File: config.mk
export PLATFORM = asap7
export DESIGN_NAME = change_dispenser
export DESIGN_NICKNAME = d
export VERILOG_FILES = /design/src/rtl/change_pkg.sv /design/src/rtl/coin_pulser.sv /design/src/rtl/change_dispenser.sv
export SDC_FILE = /design/constraint.sdc
export NUM_CORES = 1
export LEC_CHECK = 0
export BUFFER_PORTS_ARGS = -buffer_cell BUFx4_ASAP7_75t_R
export CAP_MARGIN = 20
export CORE_ASPECT_RATIO = 0.75
export CORE_MARGIN = 1
export CORE_UTILIZATION = 64
export CORNER = TC
export DETAILED_ROUTE_END_ITERATION = 12
export PLACE_DENSITY = 0.84
export SLEW_MARGIN = 20
export SYNTH_ARGS = -nofsm -noshare
export SYNTH_HDL_FRONTEND = slang
export SYNTH_HIERARCHICAL = 1
export SYNTH_MINIMUM_KEEP_SIZE = 0
export SYNTH_SLANG_ARGS = --single-unit
File: constraint.sdc
# times in ps, capacitances in fF
create_clock -name clk -period 2010 [get_ports clk]
set_input_delay 100.5 -clock clk [delete_from_list [all_inputs] [get_ports clk]]
set_output_delay 100.5 -clock clk [all_outputs]
set_load 0.5 [all_outputs]
File: src/rtl/change_pkg.sv
// Shared definitions for the change dispenser: denominations, their indices and FSM states.
package change_pkg;

    localparam int NDEN   = 4;
    localparam int IDX_1  = 0;
    localparam int IDX_5  = 1;
    localparam int IDX_10 = 2;
    localparam int IDX_50 = 3;

    localparam logic [7:0] DENOM [NDEN] = '{8'd1, 8'd5, 8'd10, 8'd50};

    typedef enum logic [3:0] {
        IDLE,
        PLAN0,
        PLAN1,
        PLAN2,
        PLAN3,
        DISP_HI,
        DISP_LO,
        DONE,
        ERR
    } state_t;

    // Planning runs largest denomination first, so PLAN0 handles the 50s.
    function automatic logic [1:0] plan_index(input state_t s);
        case (s)
            PLAN0:   return 2'(IDX_50);
            PLAN1:   return 2'(IDX_10);
            PLAN2:   return 2'(IDX_5);
            default: return 2'(IDX_1);
        endcase
    endfunction

endpackage

File: src/rtl/coin_pulser.sv
// Phase timer for coin pulses: fire loads the high or low phase length, ready flags its last cycle.
module coin_pulser #(
    parameter int PULSE_HI = 1,
    parameter int PULSE_LO = 1
) (
    input  logic clk,
    input  logic rst,
    input  logic fire,
    input  logic hi,
    output logic pulse,
    output logic ready
);

    localparam int MAXP = (PULSE_HI > PULSE_LO) ? PULSE_HI : PULSE_LO;
    localparam int TW   = (MAXP > 1) ? $clog2(MAXP) : 1;

    logic [TW-1:0] cnt;

    always_ff @(posedge clk or posedge rst) begin
        if (rst) begin
            cnt   <= '0;
            pulse <= 1'b0;
        end else if (fire) begin
            cnt   <= hi ? TW'(PULSE_HI - 1) : TW'(PULSE_LO - 1);
            pulse <= hi;
        end else if (cnt != '0) begin
            cnt <= cnt - TW'(1);
        end
    end

    assign ready = (cnt == '0);

endmodule

File: src/rtl/change_dispenser.sv
// Greedy change dispenser: plans coins per denomination against stock, then pulses them out.
module change_dispenser
    import change_pkg::*;
#(
    parameter int AMT_W      = 8,
    parameter int STOCK_W    = 6,
    parameter int STOCK_INIT = 10,
    parameter int PULSE_HI   = 1,
    parameter int PULSE_LO   = 1
) (
    input  logic               clk,
    input  logic               rst,
    input  logic               start,
    input  logic [AMT_W-1:0]   amount,
    input  logic               refill,
    input  logic [1:0]         refill_sel,
    input  logic [STOCK_W-1:0] refill_cnt,
    output logic [3:0]         coin_out,
    output logic               busy,
    output logic               done,
    output logic               err,
    output logic [3:0]         empty
);

    localparam int CW = (AMT_W > STOCK_W) ? AMT_W : STOCK_W;

    state_t             state;
    state_t             next_state;
    logic [AMT_W-1:0]   rem;
    logic [STOCK_W-1:0] stock    [NDEN];
    logic [STOCK_W-1:0] plan     [NDEN];
    logic [STOCK_W-1:0] plan_eff [NDEN];
    logic [1:0]         cur_idx;

    logic [1:0]         plan_idx;
    logic [AMT_W-1:0]   denom;
    logic [AMT_W-1:0]   quot;
    logic [STOCK_W-1:0] n;
    logic [AMT_W-1:0]   rem_next;
    logic [1:0]         sel;
    logic               any_coin;
    logic [STOCK_W:0]   ref_sum;
    logic [STOCK_W-1:0] ref_val;
    logic               fire;
    logic               fire_hi;
    logic               pulse;
    logic               ready;

    coin_pulser #(
        .PULSE_HI(PULSE_HI),
        .PULSE_LO(PULSE_LO)
    ) u_pulser (
        .clk  (clk),
        .rst  (rst),
        .fire (fire),
        .hi   (fire_hi),
        .pulse(pulse),
        .ready(ready)
    );

    // One planning step: as many coins of this denomination as fit, limited by stock.
    always_comb begin
        plan_idx = plan_index(state);
        denom    = AMT_W'(DENOM[plan_idx]);
        quot     = rem / denom;
        if (CW'(quot) < CW'(stock[plan_idx])) begin
            n = STOCK_W'(quot);
        end else begin
            n = stock[plan_idx];
        end
        rem_next = rem - AMT_W'(n) * denom;
    end

    // In PLAN3 the 1-coin count is not registered yet, so splice it in before choosing a coin.
    always_comb begin
        plan_eff = plan;
        if (state == PLAN3) begin
            plan_eff[IDX_1] = n;
        end
        sel      = 2'(IDX_1);
        any_coin = 1'b0;
        for (int i = 0; i < NDEN; i++) begin
            if (plan_eff[i] != '0) begin
                sel      = 2'(i);
                any_coin = 1'b1;
            end
        end
    end

    always_comb begin
        ref_sum = {1'b0, stock[refill_sel]} + {1'b0, refill_cnt};
        ref_val = ref_sum[STOCK_W] ? '1 : ref_sum[STOCK_W-1:0];
    end

    always_comb begin
        next_state = state;
        fire       = 1'b0;
        fire_hi    = 1'b0;
        case (state)
            IDLE:    if (start) next_state = PLAN0;
            PLAN0:   next_state = PLAN1;
            PLAN1:   next_state = PLAN2;
            PLAN2:   next_state = PLAN3;
            PLAN3: begin
                if (rem_next != '0) begin
                    next_state = ERR;
                end else if (any_coin) begin
                    next_state = DISP_HI;
                    fire       = 1'b1;
                    fire_hi    = 1'b1;
                end else begin
                    next_state = DONE;
                end
            end
            DISP_HI: begin
                if (ready) begin
                    next_state = DISP_LO;
                    fire       = 1'b1;
                end
            end
            DISP_LO: begin
                if (ready) begin
                    if (any_coin) begin
                        next_state = DISP_HI;
                        fire       = 1'b1;
                        fire_hi    = 1'b1;
                    end else begin
                        next_state = DONE;
                    end
                end
            end
            DONE:    next_state = IDLE;
            ERR:     next_state = IDLE;
            default: next_state = IDLE;
        endcase
    end

    always_ff @(posedge clk or posedge rst) begin
        if (rst) begin
            state <= IDLE;
        end else begin
            state <= next_state;
        end
    end

    // Stock and plan are debited together when a coin's high phase is launched.
    always_ff @(posedge clk or posedge rst) begin
        if (rst) begin
            rem     <= '0;
            cur_idx <= '0;
            for (int i = 0; i < NDEN; i++) begin
                stock[i] <= STOCK_W'(STOCK_INIT);
                plan[i]  <= '0;
            end
        end else begin
            if (state == IDLE) begin
                if (refill) begin
                    stock[refill_sel] <= ref_val;
                end
                if (start) begin
                    rem <= amount;
                    for (int i = 0; i < NDEN; i++) begin
                        plan[i] <= '0;
                    end
                end
            end
            if (state inside {PLAN0, PLAN1, PLAN2, PLAN3}) begin
                plan[plan_idx] <= n;
                rem            <= rem_next;
            end
            if (fire && fire_hi) begin
                cur_idx    <= sel;
                plan[sel]  <= plan_eff[sel] - STOCK_W'(1);
                stock[sel] <= stock[sel] - STOCK_W'(1);
            end
        end
    end

    always_comb begin
        coin_out = '0;
        if (state == DISP_HI && pulse) begin
            coin_out = 4'b0001 << cur_idx;
        end
        for (int i = 0; i < NDEN; i++) begin
            empty[i] = (stock[i] == '0);
        end
    end

    assign busy = (state != IDLE);
    assign done = (state == DONE);
    assign err  = (state == ERR);

endmodule

File: asap7_excerpts/config.mk
# Some lines of asap7/config.mk
# The design's config.mk overrides what is set with ?=.
export DONT_USE_CELLS          = *x1p*_ASAP7* *xp*_ASAP7*
export DONT_USE_CELLS          += SDF* ICG*
export IO_PLACER_H             ?= M4
export IO_PLACER_V             ?= M5
export MIN_ROUTING_LAYER       ?= M2
export MIN_CLK_ROUTING_LAYER   ?= M4
export MAX_ROUTING_LAYER       ?= M7
File: asap7_excerpts/tech.lef
# Some lines of asap7/lef/asap7_tech_1x_201209.lef
LAYER M1
  TYPE ROUTING ;
  DIRECTION VERTICAL ;
  PITCH 0.036 ;
  WIDTH 0.018 ;
END M1
LAYER M2
  TYPE ROUTING ;
  DIRECTION HORIZONTAL ;
  WIDTH 0.018 ;
  PITCH 0.045 0.036 ;
END M2
LAYER M3
  TYPE ROUTING ;
  DIRECTION VERTICAL ;
  PITCH 0.036 ;
  WIDTH 0.018 ;
END M3
LAYER M4
  TYPE ROUTING ;
  DIRECTION HORIZONTAL ;
  PITCH 0.048 ;
  WIDTH 0.024 ;
END M4
LAYER M5
  TYPE ROUTING ;
  DIRECTION VERTICAL ;
  PITCH 0.048 ;
  WIDTH 0.024 ;
END M5
LAYER M6
  TYPE ROUTING ;
  DIRECTION HORIZONTAL ;
  PITCH 0.064 ;
  WIDTH 0.032 ;
END M6
LAYER M7
  TYPE ROUTING ;
  DIRECTION VERTICAL ;
  PITCH 0.064 ;
  WIDTH 0.032 ;
  TYPE ROUTING ;
  DIRECTION VERTICAL ;
END M7
# Some lines of asap7/lef/asap7sc7p5t_28_R_1x_220121a.lef
SITE asap7sc7p5t
  CLASS CORE ;
  SIZE 0.054 BY 0.270 ;
END asap7sc7p5t
File: asap7_excerpts/setRC.tcl
# Some lines of asap7/setRC.tcl
# Resistance in kohm and capacitance in fF, per um of wire. Final timing uses extracted values instead.
set_layer_rc -layer M2 -resistance 4.62311E-02 -capacitance 1.84542E-01
set_layer_rc -layer M3 -resistance 3.63251E-02 -capacitance 1.53955E-01
set_layer_rc -layer M4 -resistance 2.03083E-02 -capacitance 1.89434E-01
set_layer_rc -layer M5 -resistance 1.93005E-02 -capacitance 1.71593E-01
set_layer_rc -layer M6 -resistance 1.18619E-02 -capacitance 1.76146E-01
set_layer_rc -layer M7 -resistance 1.25311E-02 -capacitance 1.47030E-01
set_wire_rc -signal -resistance 3.23151E-02 -capacitance 1.73323E-01
set_wire_rc -clock -resistance 5.13971E-02 -capacitance 1.44549E-01
File: asap7_excerpts/cells.lib
/* Parts of the Liberty data used for synthesis and timing (excerpt, values as in the source). It
   holds, for a selection of cell families, the type with the most total area after synthesis of the
   first run. Some cells of the worst setup path after layout of the first run are included. Some of
   that path's arcs have their delay table, with only the index points near the path's slews and
   loads. Of an arc's conditions, only those that set its delay on the path are kept. The other
   tables are samples, cut to their first index points. Units and nominal conditions, the same in
   each file, are given once. Other cells, attributes and tables are omitted. */
/* asap7/lib/NLDM/asap7sc7p5t_AO_RVT_TT_nldm_211120.lib.gz */
library (asap7sc7p5t_AO_RVT_TT_nldm_211120) {
  delay_model : table_lookup;
  capacitive_load_unit (1,ff);
  leakage_power_unit : "1pW";
  time_unit : "1ps";
  voltage_unit : "1V";
  nom_temperature : 25;
  nom_voltage : 0.7;
  operating_conditions (PVT_0P7V_25C) {
    process : 1;
    temperature : 25;
    voltage : 0.7;
  }
  lu_table_template (delay_template_7x7_x1) {
    variable_1 : input_net_transition;
    variable_2 : total_output_net_capacitance;
  }
  cell (AO211x2_ASAP7_75t_R) {
    area : 0.23328;
    pin (Y) {
      direction : output;
      function : "(A1 * A2) + (B) + (C)";
      timing () {
        related_pin : "C";
        timing_sense : positive_unate;
        timing_type : combinational;
        when : "(A1 * !A2 * !B)";
        cell_rise (delay_template_7x7_x1) {
          index_1 ("5, 10, 20");
          index_2 ("2.88, 5.76, 11.52, 23.04");
          values ( \
            "24.9741, 31.28, 42.9809, 65.8934", \
            "26.5072, 32.8108, 44.5207, 67.4417", \
            "29.9172, 36.2178, 47.943, 70.8731" \
          );
        }
      }
    }
    pin (A1) {
      direction : input;
      capacitance : 0.904652;
      rise_capacitance : 0.889725;
      fall_capacitance : 0.904652;
    }
    pin (A2) {
      direction : input;
      capacitance : 0.85239;
      rise_capacitance : 0.844793;
      fall_capacitance : 0.85239;
    }
    pin (B) {
      direction : input;
      capacitance : 0.820134;
      rise_capacitance : 0.806436;
      fall_capacitance : 0.820134;
    }
    pin (C) {
      direction : input;
      capacitance : 0.859869;
      rise_capacitance : 0.859869;
      fall_capacitance : 0.858046;
    }
  }
  cell (AO21x1_ASAP7_75t_R) {
    area : 0.08748;
    leakage_power () {
      value : 121.333;
    }
    pin (Y) {
      direction : output;
      function : "(A1 * A2) + (B)";
    }
    pin (A1) {
      direction : input;
      capacitance : 0.556025;
      rise_capacitance : 0.556025;
      fall_capacitance : 0.547479;
    }
    pin (A2) {
      direction : input;
      capacitance : 0.57002;
      rise_capacitance : 0.57002;
      fall_capacitance : 0.56961;
    }
    pin (B) {
      direction : input;
      capacitance : 0.570737;
      rise_capacitance : 0.56451;
      fall_capacitance : 0.570737;
    }
  }
}
/* asap7/lib/NLDM/asap7sc7p5t_OA_RVT_TT_nldm_211120.lib.gz */
library (asap7sc7p5t_OA_RVT_TT_nldm_211120) {
  power_lut_template (power_template_7x7_x1) {
    variable_1 : input_transition_time;
    variable_2 : total_output_net_capacitance;
  }
  cell (OA21x2_ASAP7_75t_R) {
    area : 0.10206;
    leakage_power () {
      value : 177.822;
    }
    pin (Y) {
      direction : output;
      function : "(A1 * B) + (A2 * B)";
      internal_power () {
        related_pin : "B";
        when : "(!A1 * A2)";
        rise_power (power_template_7x7_x1) {
          index_1 ("5, 10, 20");
          index_2 ("1.44, 2.88");
          values ( \
            "0.171632, 0.179926", \
            "0.167973, 0.176017", \
            "0.163838, 0.167562" \
          );
        }
      }
    }
    pin (A1) {
      direction : input;
      capacitance : 0.554684;
      rise_capacitance : 0.547145;
      fall_capacitance : 0.554684;
    }
    pin (A2) {
      direction : input;
      capacitance : 0.584891;
      rise_capacitance : 0.583924;
      fall_capacitance : 0.584891;
    }
    pin (B) {
      direction : input;
      capacitance : 0.572654;
      rise_capacitance : 0.572654;
      fall_capacitance : 0.565111;
    }
  }
}
/* asap7/lib/NLDM/asap7sc7p5t_SEQ_RVT_TT_nldm_220123.lib */
library (asap7sc7p5t_SEQ_RVT_TT_nldm_220123) {
  power_lut_template (passive_power_template_7x1) {
    variable_1 : input_transition_time;
  }
  cell (DFFASRHQNx1_ASAP7_75t_R) {
    area : 0.37908;
    leakage_power () {
      value : 288.555;
    }
    pin (QN) {
      direction : output;
      function : "IQN";
    }
    pin (CLK) {
      direction : input;
      capacitance : 0.462899;
      rise_capacitance : 0.462899;
      fall_capacitance : 0.461096;
      internal_power () {
        when : "(!D * !RESETN * !SETN * !QN)";
        rise_power (passive_power_template_7x1) {
          index_1 ("5, 10");
          values ( \
            "0.267014, 0.264108" \
          );
        }
      }
    }
    pin (D) {
      direction : input;
      capacitance : 0.561679;
      rise_capacitance : 0.561679;
      fall_capacitance : 0.558755;
    }
    pin (RESETN) {
      direction : input;
      capacitance : 0.73979;
      rise_capacitance : 0.73979;
      fall_capacitance : 0.737324;
    }
    pin (SETN) {
      direction : input;
      capacitance : 1.07945;
      rise_capacitance : 1.07724;
      fall_capacitance : 1.07945;
    }
    ff (IQN,IQNN) {
      clear : "!SETN";
      clocked_on : "CLK";
      next_state : "!D";
      preset : "!RESETN";
    }
  }
}
/* asap7/lib/NLDM/asap7sc7p5t_SIMPLE_RVT_TT_nldm_211120.lib.gz */
library (asap7sc7p5t_SIMPLE_RVT_TT_nldm_211120) {
  lu_table_template (delay_template_7x7_x1) {
    variable_1 : input_net_transition;
    variable_2 : total_output_net_capacitance;
  }
  cell (AND3x1_ASAP7_75t_R) {
    area : 0.08748;
    leakage_power () {
      value : 100.76;
    }
    pin (Y) {
      direction : output;
      function : "(A * B * C)";
    }
    pin (A) {
      direction : input;
      capacitance : 0.589755;
      rise_capacitance : 0.589102;
      fall_capacitance : 0.589755;
    }
    pin (B) {
      direction : input;
      capacitance : 0.553015;
      rise_capacitance : 0.553015;
      fall_capacitance : 0.541101;
    }
    pin (C) {
      direction : input;
      capacitance : 0.55229;
      rise_capacitance : 0.55229;
      fall_capacitance : 0.539277;
    }
  }
  cell (FAx1_ASAP7_75t_R) {
    area : 0.20412;
    pin (CON) {
      direction : output;
      function : "(!A * !B) + (!A * !CI) + (!B * !CI)";
      timing () {
        related_pin : "B";
        timing_sense : negative_unate;
        timing_type : combinational;
        when : "(!A * CI)";
        cell_rise (delay_template_7x7_x1) {
          index_1 ("5, 10, 20");
          index_2 ("0.72, 1.44");
          values ( \
            "20.7294, 26.5292", \
            "22.0323, 27.8644", \
            "25.1712, 31.0582" \
          );
        }
      }
    }
    pin (SN) {
      direction : output;
      function : "(A * B * !CI) + (A * !B * CI) + (!A * B * CI) + (!A * !B * !CI)";
    }
    pin (A) {
      direction : input;
      capacitance : 1.82696;
      rise_capacitance : 1.82329;
      fall_capacitance : 1.82696;
    }
    pin (B) {
      direction : input;
      capacitance : 1.99671;
      rise_capacitance : 1.99586;
      fall_capacitance : 1.99671;
    }
    pin (CI) {
      direction : input;
      capacitance : 1.49446;
      rise_capacitance : 1.4923;
      fall_capacitance : 1.49446;
    }
  }
  cell (OR4x1_ASAP7_75t_R) {
    area : 0.10206;
    pin (Y) {
      direction : output;
      function : "(A) + (B) + (C) + (D)";
      timing () {
        related_pin : "D";
        timing_sense : positive_unate;
        timing_type : combinational;
        cell_fall (delay_template_7x7_x1) {
          index_1 ("5, 10");
          index_2 ("1.44, 2.88");
          values ( \
            "40.7448, 47.3437", \
            "41.7428, 48.3407" \
          );
        }
      }
    }
    pin (A) {
      direction : input;
      capacitance : 0.596175;
      rise_capacitance : 0.596175;
      fall_capacitance : 0.592498;
    }
    pin (B) {
      direction : input;
      capacitance : 0.551855;
      rise_capacitance : 0.541074;
      fall_capacitance : 0.551855;
    }
    pin (C) {
      direction : input;
      capacitance : 0.547777;
      rise_capacitance : 0.537029;
      fall_capacitance : 0.547777;
    }
    pin (D) {
      direction : input;
      capacitance : 0.567232;
      rise_capacitance : 0.554792;
      fall_capacitance : 0.567232;
    }
  }
  cell (XNOR2x2_ASAP7_75t_R) {
    area : 0.16038;
    pin (Y) {
      direction : output;
      function : "(A * B) + (!A * !B)";
      timing () {
        related_pin : "A";
        timing_sense : negative_unate;
        timing_type : combinational;
        when : "!B";
        cell_fall (delay_template_7x7_x1) {
          index_1 ("40, 80, 160");
          index_2 ("1.44, 2.88, 5.76");
          values ( \
            "43.2003, 46.8208, 52.7563", \
            "49.7252, 53.332, 59.2533", \
            "58.8622, 62.4794, 68.371" \
          );
        }
      }
    }
    pin (A) {
      direction : input;
      capacitance : 0.972655;
      rise_capacitance : 0.968393;
      fall_capacitance : 0.972655;
    }
    pin (B) {
      direction : input;
      capacitance : 0.940348;
      rise_capacitance : 0.940348;
      fall_capacitance : 0.83577;
    }
  }
}
## Word-level counts from Yosys, hierarchy flattened

Cells that the tools add are included.

- Register bits after elaboration: 64
- Bits of input ports: 20

- Add/subtract/negate cells: 5
- Multiply operators: 1
- Divide/modulo/power cells: 1
- $lt $le $gt $ge: 7
- Equal/unequal tests: 11
- Shift-type cells: 1
- Muxes and demuxes: 61
- Bitwise operators: 3
- Reductions and logical operators: 21

Operator list:

| cell | count |
|---|---|
| $mux W24 | 7 |
| $bwmux W24 | 4 |
| $mux W6 | 14 |
| $bmux W6 S2 | 4 |
| $mux W8 | 5 |
| $demux W6 S2 | 3 |
| $pmux W4 S7 | 1 |
| $logic_not A6 Y1 | 4 |
| $reduce_bool A6 Y1 | 4 |
| $mux W4 | 5 |
| $bmux W8 S2 | 1 |
| $eq A4 B3 Y1 const B | 4 |
| $sub A6 B1 Y6 const B | 2 |
| $mux W1 | 11 |
| $ge A3 B3 Y1 const B | 3 |
| $lt A3 B1 Y1 const B | 3 |
| $not A2 Y3 | 3 |
| $div A8 B8 Y8 | 1 |
| $eq A4 B2 Y1 const B | 2 |
| $lt A8 B6 Y1 | 1 |
| $mul A6 B8 Y8 | 1 |
| $reduce_bool A4 Y1 | 2 |
| $reduce_bool A8 Y1 | 1 |
| $sub A8 B8 Y8 | 1 |
| other kinds (15) | 24 |

## Logic depth before layout (Yosys ltp)

Gate-level depths: netlist of the first run.

- Word-level depth: 20
- Mapped depth: 48
- Depth with buffers taken out: 43

## By module

Netlist of the first run, hierarchy kept.

By module, submodules not included:

| module | times used | cells each | area an instance (µm²) | seq. area each (µm²) |
|---|---|---|---|---|
| change_dispenser | 1 | 955 | 115.517 | 23.503 |
| coin_pulser | 1 | 7 | 0.773 | 0.379 |

## Worst setup path before layout of the first run

Ideal clock, no wire load.

- Path type: reg2reg
- Start: register state[3]
- End: register u_pulser.pulse
- Library setup time: 8.4 ps
- Data arrival time: 1,496.1 ps
- Data required time: 2,001.6 ps
- Slack: 505.5 ps
- Cell stages (with the launch flop): 47
- Buffers on the path: 4
- Clock period less this slack: 1,504.5 ps
- Cells stage by stage: DFFASRHQNx1 AND2x4 BUFx6f AO31x2 AOI21x1 OR5x1 AND3x1 BUFx6f AO221x2 OAI21x1 AND4x1 AO211x2 INVx4 FAx1 XNOR2x2 XNOR2x2 NAND2x1 OR3x1 [... 11 more ...] AND3x1 XNOR2x2 FAx1 XOR2x2 FAx1 INVx1 FAx1 FAx1 NAND2x1 OR5x1 AO211x2 OR4x1 AND2x4 BUFx2 INVx2 AO21x1 NOR2x1 AO21x2

- Cells in the longest elaborated chain, start to end: 18

RTL lines:

| element | line | source |
|---|---|---|
| from (decl) | change_dispenser.sv:27 | `state_t state;` |
| from (signal assigned) | change_dispenser.sv:142 | `state <= next_state;` |
| parallel branches: the longest is 17 deep, another holds $div A8 B8 Y8 | -- |  |
| $pmux W1 S2 * | change_dispenser.sv:99 | `case (state)` |
| net fire_hi | change_dispenser.sv:45 | `logic fire_hi;` |
| to (signal assigned) | coin_pulser.sv:25 | `pulse <= hi;` |
| to (decl) | coin_pulser.sv:10 | `output logic pulse,` |

Mark *: on every way through the listed nets, which the timed path passes. The select of a mux whose other input is x is not followed.
A chain may end at the register's enable or synchronous reset.

## Worst setup path in the final report of the first run

- Start: register state[0]
- End: register stock[1] (netlist name)

- Cells in the longest elaborated chain, start to end: 20

RTL lines:

| element | line | source |
|---|---|---|
| parallel branches: the longest is 19 deep, another holds $div A8 B8 Y8 | -- |  |
| $mux W24 * | change_dispenser.sv:171 | `if (fire && fire_hi) begin` |
| to (signal, indexed assignment) | change_dispenser.sv:152 | `stock[i] <= STOCK_W'(STOCK_INIT);` |
| to (signal, indexed assignment) | change_dispenser.sv:158 | `stock[refill_sel] <= ref_val;` |
| to (signal, indexed assignment) | change_dispenser.sv:174 | `stock[sel] <= stock[sel] - STOCK_W'(1);` |
| to (decl) | change_dispenser.sv:30 | `logic [STOCK_W-1:0] stock [NDEN];` |

Every way passes the cells marked *. The select of a mux whose other input is x is not followed.

## Use of the excerpt's cells after synthesis of the first run

Instances and area:

| library cell | count | area of all instances (µm²) |
|---|---|---|
| DFFASRHQNx1 | 63 | 23.882 |
| OA21x2 | 86 | 8.777 |
| AO21x1 | 92 | 8.048 |
| AND3x1 | 67 | 5.861 |
| XNOR2x2 | 34 | 5.453 |
| FAx1 | 14 | 2.858 |
| AO211x2 | 7 | 1.633 |
| OR4x1 | 13 | 1.327 |
| types not in the excerpt (44) | 586 | 58.451 |
| total | 962 | 116.290 |

## Worst setup path after layout of the first run, arc by arc

Loads are pin plus wire capacitance. Wire resistance can move a delay away from a plain table lookup.

- Path type: reg2reg
- Clock arrival at the launching flip-flop: 64.5 ps

Arc by arc:

| library cell | pins | edge in and out | wire delay to the input (ps) | input slew (ps) | output load (fF) | cell delay (ps) | arrival at the output (ps) |
|---|---|---|---|---|---|---|---|
| DFFASRHQNx1 | CLK to QN | rise to fall | 0.0 | 20.8 | 13.33 | 112.5 | 176.9 |
| INVx1 | A to Y | fall to rise | 1.0 | 109.9 | 14.11 | 97.5 | 275.4 |
| AND3x1 | A to Y | rise to rise | 0.7 | 144.7 | 17.43 | 111.9 | 388.1 |
| NOR2x1 | A to Y | rise to fall | 4.4 | 168.0 | 5.73 | 69.9 | 462.4 |
| NAND2x1 | A to Y | fall to rise | 0.4 | 78.2 | 4.49 | 51.3 | 514.1 |
| AOI211x1 | A1 to Y | rise to fall | 0.2 | 60.7 | 4.84 | 51.3 | 565.7 |
| OAI21x1 | A1 to Y | fall to rise | 0.3 | 76.2 | 6.26 | 55.0 | 620.9 |
| AO221x1 | A2 to Y | rise to rise | 0.8 | 72.6 | 0.90 | 40.9 | 662.5 |
| AO211x2 | C to Y | rise to rise | 0.1 | 15.8 | 8.75 | 40.1 | 702.7 |
| INVx4 | A to Y | rise to fall | 1.4 | 47.4 | 4.57 | 16.2 | 720.3 |
| FAx1 | B to CON | fall to rise | 0.2 | 19.4 | 1.04 | 27.6 | 748.2 |
| XNOR2x2 | A to Y | rise to fall | 0.1 | 44.4 | 0.97 | 42.7 | 790.9 |
| [... 16 more ...] | -- | -- | -- | -- | -- | -- | -- |
| XOR2x2 | B to Y | fall to fall | 0.1 | 54.5 | 1.92 | 39.1 | 1,428.1 |
| FAx1 | A to CON | fall to rise | 0.1 | 14.9 | 0.78 | 23.0 | 1,451.2 |
| INVx1 | A to Y | rise to fall | 0.1 | 34.9 | 1.69 | 17.7 | 1,468.9 |
| FAx1 | CI to CON | fall to rise | 0.1 | 20.0 | 1.96 | 33.1 | 1,502.2 |
| FAx1 | A to SN | rise to rise | 0.1 | 61.8 | 2.88 | 86.0 | 1,588.2 |
| NAND2x1 | B to Y | rise to fall | 0.2 | 92.8 | 1.10 | 19.5 | 1,607.9 |
| OR5x1 | E to Y | fall to fall | 0.1 | 25.1 | 1.63 | 54.7 | 1,662.8 |
| AO211x2 | B to Y | fall to fall | 0.1 | 23.7 | 0.74 | 26.5 | 1,689.4 |
| OR4x1 | D to Y | fall to fall | 0.1 | 9.4 | 2.03 | 44.2 | 1,733.7 |
| AND2x4 | B to Y | fall to fall | 0.3 | 23.9 | 32.89 | 44.7 | 1,778.7 |
| NOR2x1 | B to Y | fall to rise | 10.8 | 74.7 | 8.99 | 63.1 | 1,852.7 |
| OA21x2 | A1 to Y | rise to rise | 0.6 | 100.7 | 0.80 | 40.1 | 1,893.4 |

- Data arrival time: 1,893.4 ps
- Data required time: 2,057.2 ps
- Slack: 163.8 ps

==> out/metrics.csv, run 1 <==
stage;metric;value;unit
timing;Final Setup Violations;0;
setup_path;CP delay by family, top;simple AND/OR/NAND/NOR gates;
floorplan;num ports;31;
routing;initial drt markers;361;
clock_network;clock buffer count from CTS;9;
routing;post-route ant nets;0;
timing;Setup WS post-layout;164;ps
cells_and_area;Layout area overhead;4.26;%
setup_path;Startpoint Class;register;
timing;worst clock skew;4.26;ps
setup_path;Setup crit end kind;register;
clock_network;setup bufs post-CTS;0;
placement;PortBufs;30;
cells_and_area;Nets;1043;
setup_path;Reg2Reg Capture Point;stock[1]$_DFF_PP1_;
placement;pre-CTS WS;223;ps
timing;total negative slack;0;ps
clock_network;clk slew on worst S/H paths;21;ps
yosys;post-synthesis cell count;962;
run_status;status;completed;
setup_path;CP peak stage delay;112;ps
routing;DRT Wirelength;2.94;mm
cells_and_area;most common cell after layout, fill and taps aside;AO21x1;
timing;Max Slew Vio Count;0;
clock_network;Clock Latency Late Sink;65;ps
setup_path;CP bufs+invs;3;
timing;worst slew pin tran;216;ps
yosys;Synth Cell Area;116;sq um
cells_and_area;final core occ;0.690;
clock_network;hold_buf cts;0;
setup_path;setup slack, reg-to-reg;164;ps
clock_network;clk buf depth;2;
timing;min Tclk post-route;1846;ps
floorplan;core area;176;sq um
timing;RSZ-0062 raised after global routing;false;
routing;DR WL M3;1.36;mm
routing;vias;9886;
timing;period utilisation layout;0.919;
yosys;Top FF cell, synth;DFFASRHQNx1;
floorplan;chip width;17.6;microns
setup_path;CP max FO;41;
setup_path;Reg2Reg Depth;39;
floorplan;Die ar.;240;sq um
yosys;post-synthesis sequential area ratio;0.205;
grt;largest net degree at the start of global routing;63;
hold_path;Hold Crit Class;in2async;
setup_path;Crit Path Class;reg2reg;
job;Max-cap violations;0;
clock_network;H-tree depth;3;
yosys;Yosys cell types;52;
grt;total track usage;0.149;
routing;M4 wire length;547;microns
clock_network;CTS tree;done;
routing;M2 WL;993;microns
timing;Slew HR;0.326;
grt;grt ovf;0;
setup_path;CP max stage cell;DFFASRHQNx1;
clock_network;Clock Sink Count;63;
timing;max frequency;542;MHz
setup_path;required time worst endpoint;2057;ps
routing;# DRC;0;
cells_and_area;Antenna diodes;0;
floorplan;Starting Density;0.662;
grt;first-pass GRT wire length;4.47;mm
yosys;synthesis-stage register bit count;63;
routing;detailed-route vias per instance;9.02;
clock_network;quantity of gates resized following cts;0;
setup_path;Worst EP arrival;1893;ps
floorplan;Die Ht;13.7;microns
timing;final hold vios;0;
cells_and_area;fraction of layout cells with a size suffix above 1;0.352;
setup_path;FF-to-FF Start;state[0]$_DFFE_PP0P_;
yosys;Synthesis Warnings;33;
yosys;syn_area_per_cell;0.121;sq um
clock_network;Root Buffer;BUFx4;
routing;drt first pass iters;4;
timing;worst hold slack;39.8;ps
placement;Routability Congestion;0.627;
floorplan;placement row count;42;
grt;vias in the first global route;8398;
placement;hpwl dp;2.19;mm
routing;DR WL/cell;2.68;microns
cells_and_area;most frequent cells in the layout;AO21x1 (92), OA21x2 (86), INVx1 (69);
yosys;async set-reset flop share out of synthesis;1.00;
## cell usage after synthesis (9+ instances only)
master	n	area [sq um]
AND2x2	54	4.72
AND3x1	67	5.86
AND4x1	20	2.04
AO21x1	92	8.05
AO221x1	15	2.19
AO32x1	11	1.28
AOI21x1	16	1.87
BUFx2	43	3.13
BUFx6f	10	1.46
DFFASRHQNx1	63	23.9
FAx1	14	2.86
INVx1	70	3.06
NAND2x1	67	5.86
NOR2x1	26	2.27
NOR3x1	9	1.44
OA211x2	46	5.37
OA21x2	86	8.78
OAI21x1	29	3.38
OR2x2	29	2.54
OR3x1	51	4.46
OR4x1	13	1.33
XNOR2x2	34	5.45
## layer usage
layer	vias to the layer above	track usage	part of all wire
M1	3483	-	-
M2	5298	0.376	0.34
M3	1054	0.282	0.46
M4	51	0.0457	0.19
M5	0	0.0217	0.013
M6	0	0	0
M7	-	0	0
## metrics by stage
step	instances	instance area (sq um)
2_1_floorplan	1024	119
3_5_place_dp	1082	120
4_1_cts	1096	121
3_3_place_gp	1082	120
6_report	1096	121
5_1_grt	1096	121
## worst max path at each step
stage	startpoint	to	slack [ps]	depth (start not counted)
after floorplan	state[3]$_DFFE_PP0P_	u_pulser/pulse$_DFFE_PP0P_	505	46
after global placement	state[0]$_DFFE_PP0P_	plan[3]$_DFF_PP0_	261	39
after detailed placement	state[0]$_DFFE_PP0P_	plan[5]$_DFF_PP0_	223	39
after CTS	state[0]$_DFFE_PP0P_	stock[1]$_DFF_PP1_	210	39
after global routing	state[0]$_DFFE_PP0P_	stock[3]$_DFF_PP1_	123	39
final	state[0]$_DFFE_PP0P_	stock[1]$_DFF_PP1_	164	39
## area by class of cell
| cell class | count | area (sq um) |
|---|---|---|
| multi-input combinational | 764 | 83.8 |
| fill | 976 | 54.5 |
| sequential | 63 | 23.9 |
| inverter | 74 | 3.34 |
| timing repair buffer | 33 | 3.32 |
| tie | 64 | 2.80 |
| tap | 84 | 2.45 |
| clock buffer | 12 | 1.50 |
| clock inverter | 2 | 0.160 |
## flip-flops by register name (all words and copies together), names as in the netlist
| signal | flops |
|---|---|
| rem | 8 |
| state | 4 |
| stock | 24 |
| plan | 24 |
| cur_idx | 2 |
| u_pulser/pulse | 1 |
## kinds of logic after synthesis
family / share of synthesized area
and+or+nand+nor: 0.282
AOI/OAI and AO/OA: 0.352
buffers and inverters: 0.0733
DFF: 0.205
xor gates and xnor gates: 0.0568
adders and majority gates: 0.0302
other: 0.000752
Power of run 1 is left out: the tool's default activity adds up to more than one toggle a clock period on the data nets, which glitch-free logic cannot reach.
==> run 2: changes to the inputs <==
CORE_UTILIZATION = 56   (was 64)
PLACE_DENSITY = 0.75   (was 0.84)
==> run 2 against run 1 <==
- core utilization fell by 8.5 points
- clock skew rose by 1.7 ps
- via count fell by 0.40%
- critical endpoint is now plan[0]$_DFF_PP0_
==> out/metrics.csv, run 2 (synthesis gave the netlist of run 1 again) <==
stage;metric;value;unit
grt;total track usage;0.134;
clock_network;Clock Latency Late Sink;65;ps
setup_path;Startpoint Class;register;
timing;total negative slack;0;ps
clock_network;H-tree depth;3;
clock_network;clk slew on worst S/H paths;22;ps
placement;Routability Congestion;0.612;
floorplan;num ports;31;
cells_and_area;top flop regs;plan x24, stock x24, rem x8;
cells_and_area;register area;23.9;sq um
routing;detailed-route vias per instance;8.92;
setup_path;Reg2Reg Depth;39;
routing;vias;9846;
routing;# DRC;0;
timing;Slew HR;0.345;
clock_network;quantity of gates resized following cts;0;
grt;vias in the first global route;8278;
setup_path;CP bufs+invs;3;
clock_network;CTS tree;done;
floorplan;Die ar.;270;sq um
clock_network;clk buf depth;2;
clock_network;Root Buffer;BUFx4;
timing;worst clock skew;5.97;ps
setup_path;CP Depth;39;
routing;post-route ant nets;0;
cells_and_area;area of the multi-input gates;83.8;sq um
setup_path;Reg2Reg Capture Point;plan[0]$_DFF_PP0_;
timing;min Tclk post-route;1822;ps
setup_path;FF-to-FF Start;state[0]$_DFFE_PP0P_;
setup_path;Crit Path Class;reg2reg;
setup_path;CP max stage cell;DFFASRHQNx1;
placement;hpwl dp;2.22;mm
job;Max-cap violations;0;
timing;Max Slew Vio Count;0;
clock_network;hold_buf cts;0;
setup_path;Setup crit end kind;register;
setup_path;CP endpoint;plan[0]$_DFF_PP0_;
setup_path;Worst EP arrival;1867;ps
floorplan;placement row count;45;
cells_and_area;fraction of layout cells with a size suffix above 1;0.353;
timing;Final Setup Violations;0;
routing;DR WL/cell;2.71;microns
timing;worst slew pin tran;210;ps
grt;first-pass GRT wire length;4.57;mm
clock_network;clock buffer count from CTS;9;
grt;grt ovf;0;
clock_network;setup bufs post-CTS;0;
setup_path;required time worst endpoint;2055;ps
placement;Post-Place Cells;1088;
setup_path;Worst setup startpoint;state[0]$_DFFE_PP0P_;
run_status;status;completed;
setup_path;CP peak stage delay;112;ps
cells_and_area;final non-filler cell total;1104;
timing;period utilisation layout;0.907;
cells_and_area;most common cell after layout, fill and taps aside;AO21x1;
timing;final hold vios;0;
cells_and_area;Layout area overhead;4.70;%
routing;drt first pass iters;4;
timing;RSZ-0062 raised after global routing;false;
setup_path;CP delay by family, top;simple AND/OR/NAND/NOR gates;
routing;DRT Wirelength;2.99;mm
placement;PortBufs;30;
hold_path;Hold Crit Class;in2async;
grt;largest net degree at the start of global routing;63;
floorplan;Die Ht;14.5;microns
floorplan;chip width;18.6;microns
cells_and_area;Nets;1043;
placement;pre-CTS WS;228;ps
cells_and_area;Fillers;1079;
timing;max frequency;549;MHz
timing;Setup WS post-layout;188;ps
cells_and_area;most frequent cells in the layout;AO21x1 (92), OA21x2 (86), INVx1 (69);
timing;worst hold slack;39.3;ps
setup_path;setup slack, reg-to-reg;188;ps
floorplan;Starting Density;0.577;
cells_and_area;Antenna diodes;0;
routing;initial drt markers;252;
clock_network;Clock Sink Count;63;
setup_path;CP max FO;41;
floorplan;core area;201;sq um
[run 2: how the worst min path moves through the flow]
stage                     depth (start not counted)                          to                        from
after global routing                              2  u_pulser/pulse$_DFFE_PP0P_                         rst
after CTS                                         2  u_pulser/pulse$_DFFE_PP0P_                         rst
after detailed placement                          2  u_pulser/pulse$_DFFE_PP0P_  u_pulser/pulse$_DFFE_PP0P_
after global placement                            2  u_pulser/pulse$_DFFE_PP0P_  u_pulser/pulse$_DFFE_PP0P_
after floorplan                                   2           plan[7]$_DFF_PP0_           plan[7]$_DFF_PP0_
final                                             2  u_pulser/pulse$_DFFE_PP0P_                         rst
[run 2: layout make-up]
class                           instances  area share
Clock buffer                           15      0.0158
Clock inverter                          1    0.000599
Inverter                               74      0.0274
Multi-Input combinational cell        764       0.688
Sequential cell                        63       0.196
Tap cell                               90      0.0216
Tie cell                               64      0.0230
Timing Repair Buffer                   33      0.0273
[run 2: metrics by stage]
stage,util,instance area (sq um)
2_1_floorplan,-,119
3_3_place_gp,0.595,120
3_5_place_dp,0.595,120
4_1_cts,0.604,122
5_1_grt,0.604,122
6_report,0.604,122
[run 2: routing by layer]
metal	wire [microns]	part of all wire	GRT usage
M7	0	0	0
M6	1	0.00033	0
M5	38	0.013	0.0181
M4	512	0.17	0.0398
M3	1350	0.45	0.244
M2	1090	0.36	0.353
Power of run 2 is left out for the same reason.
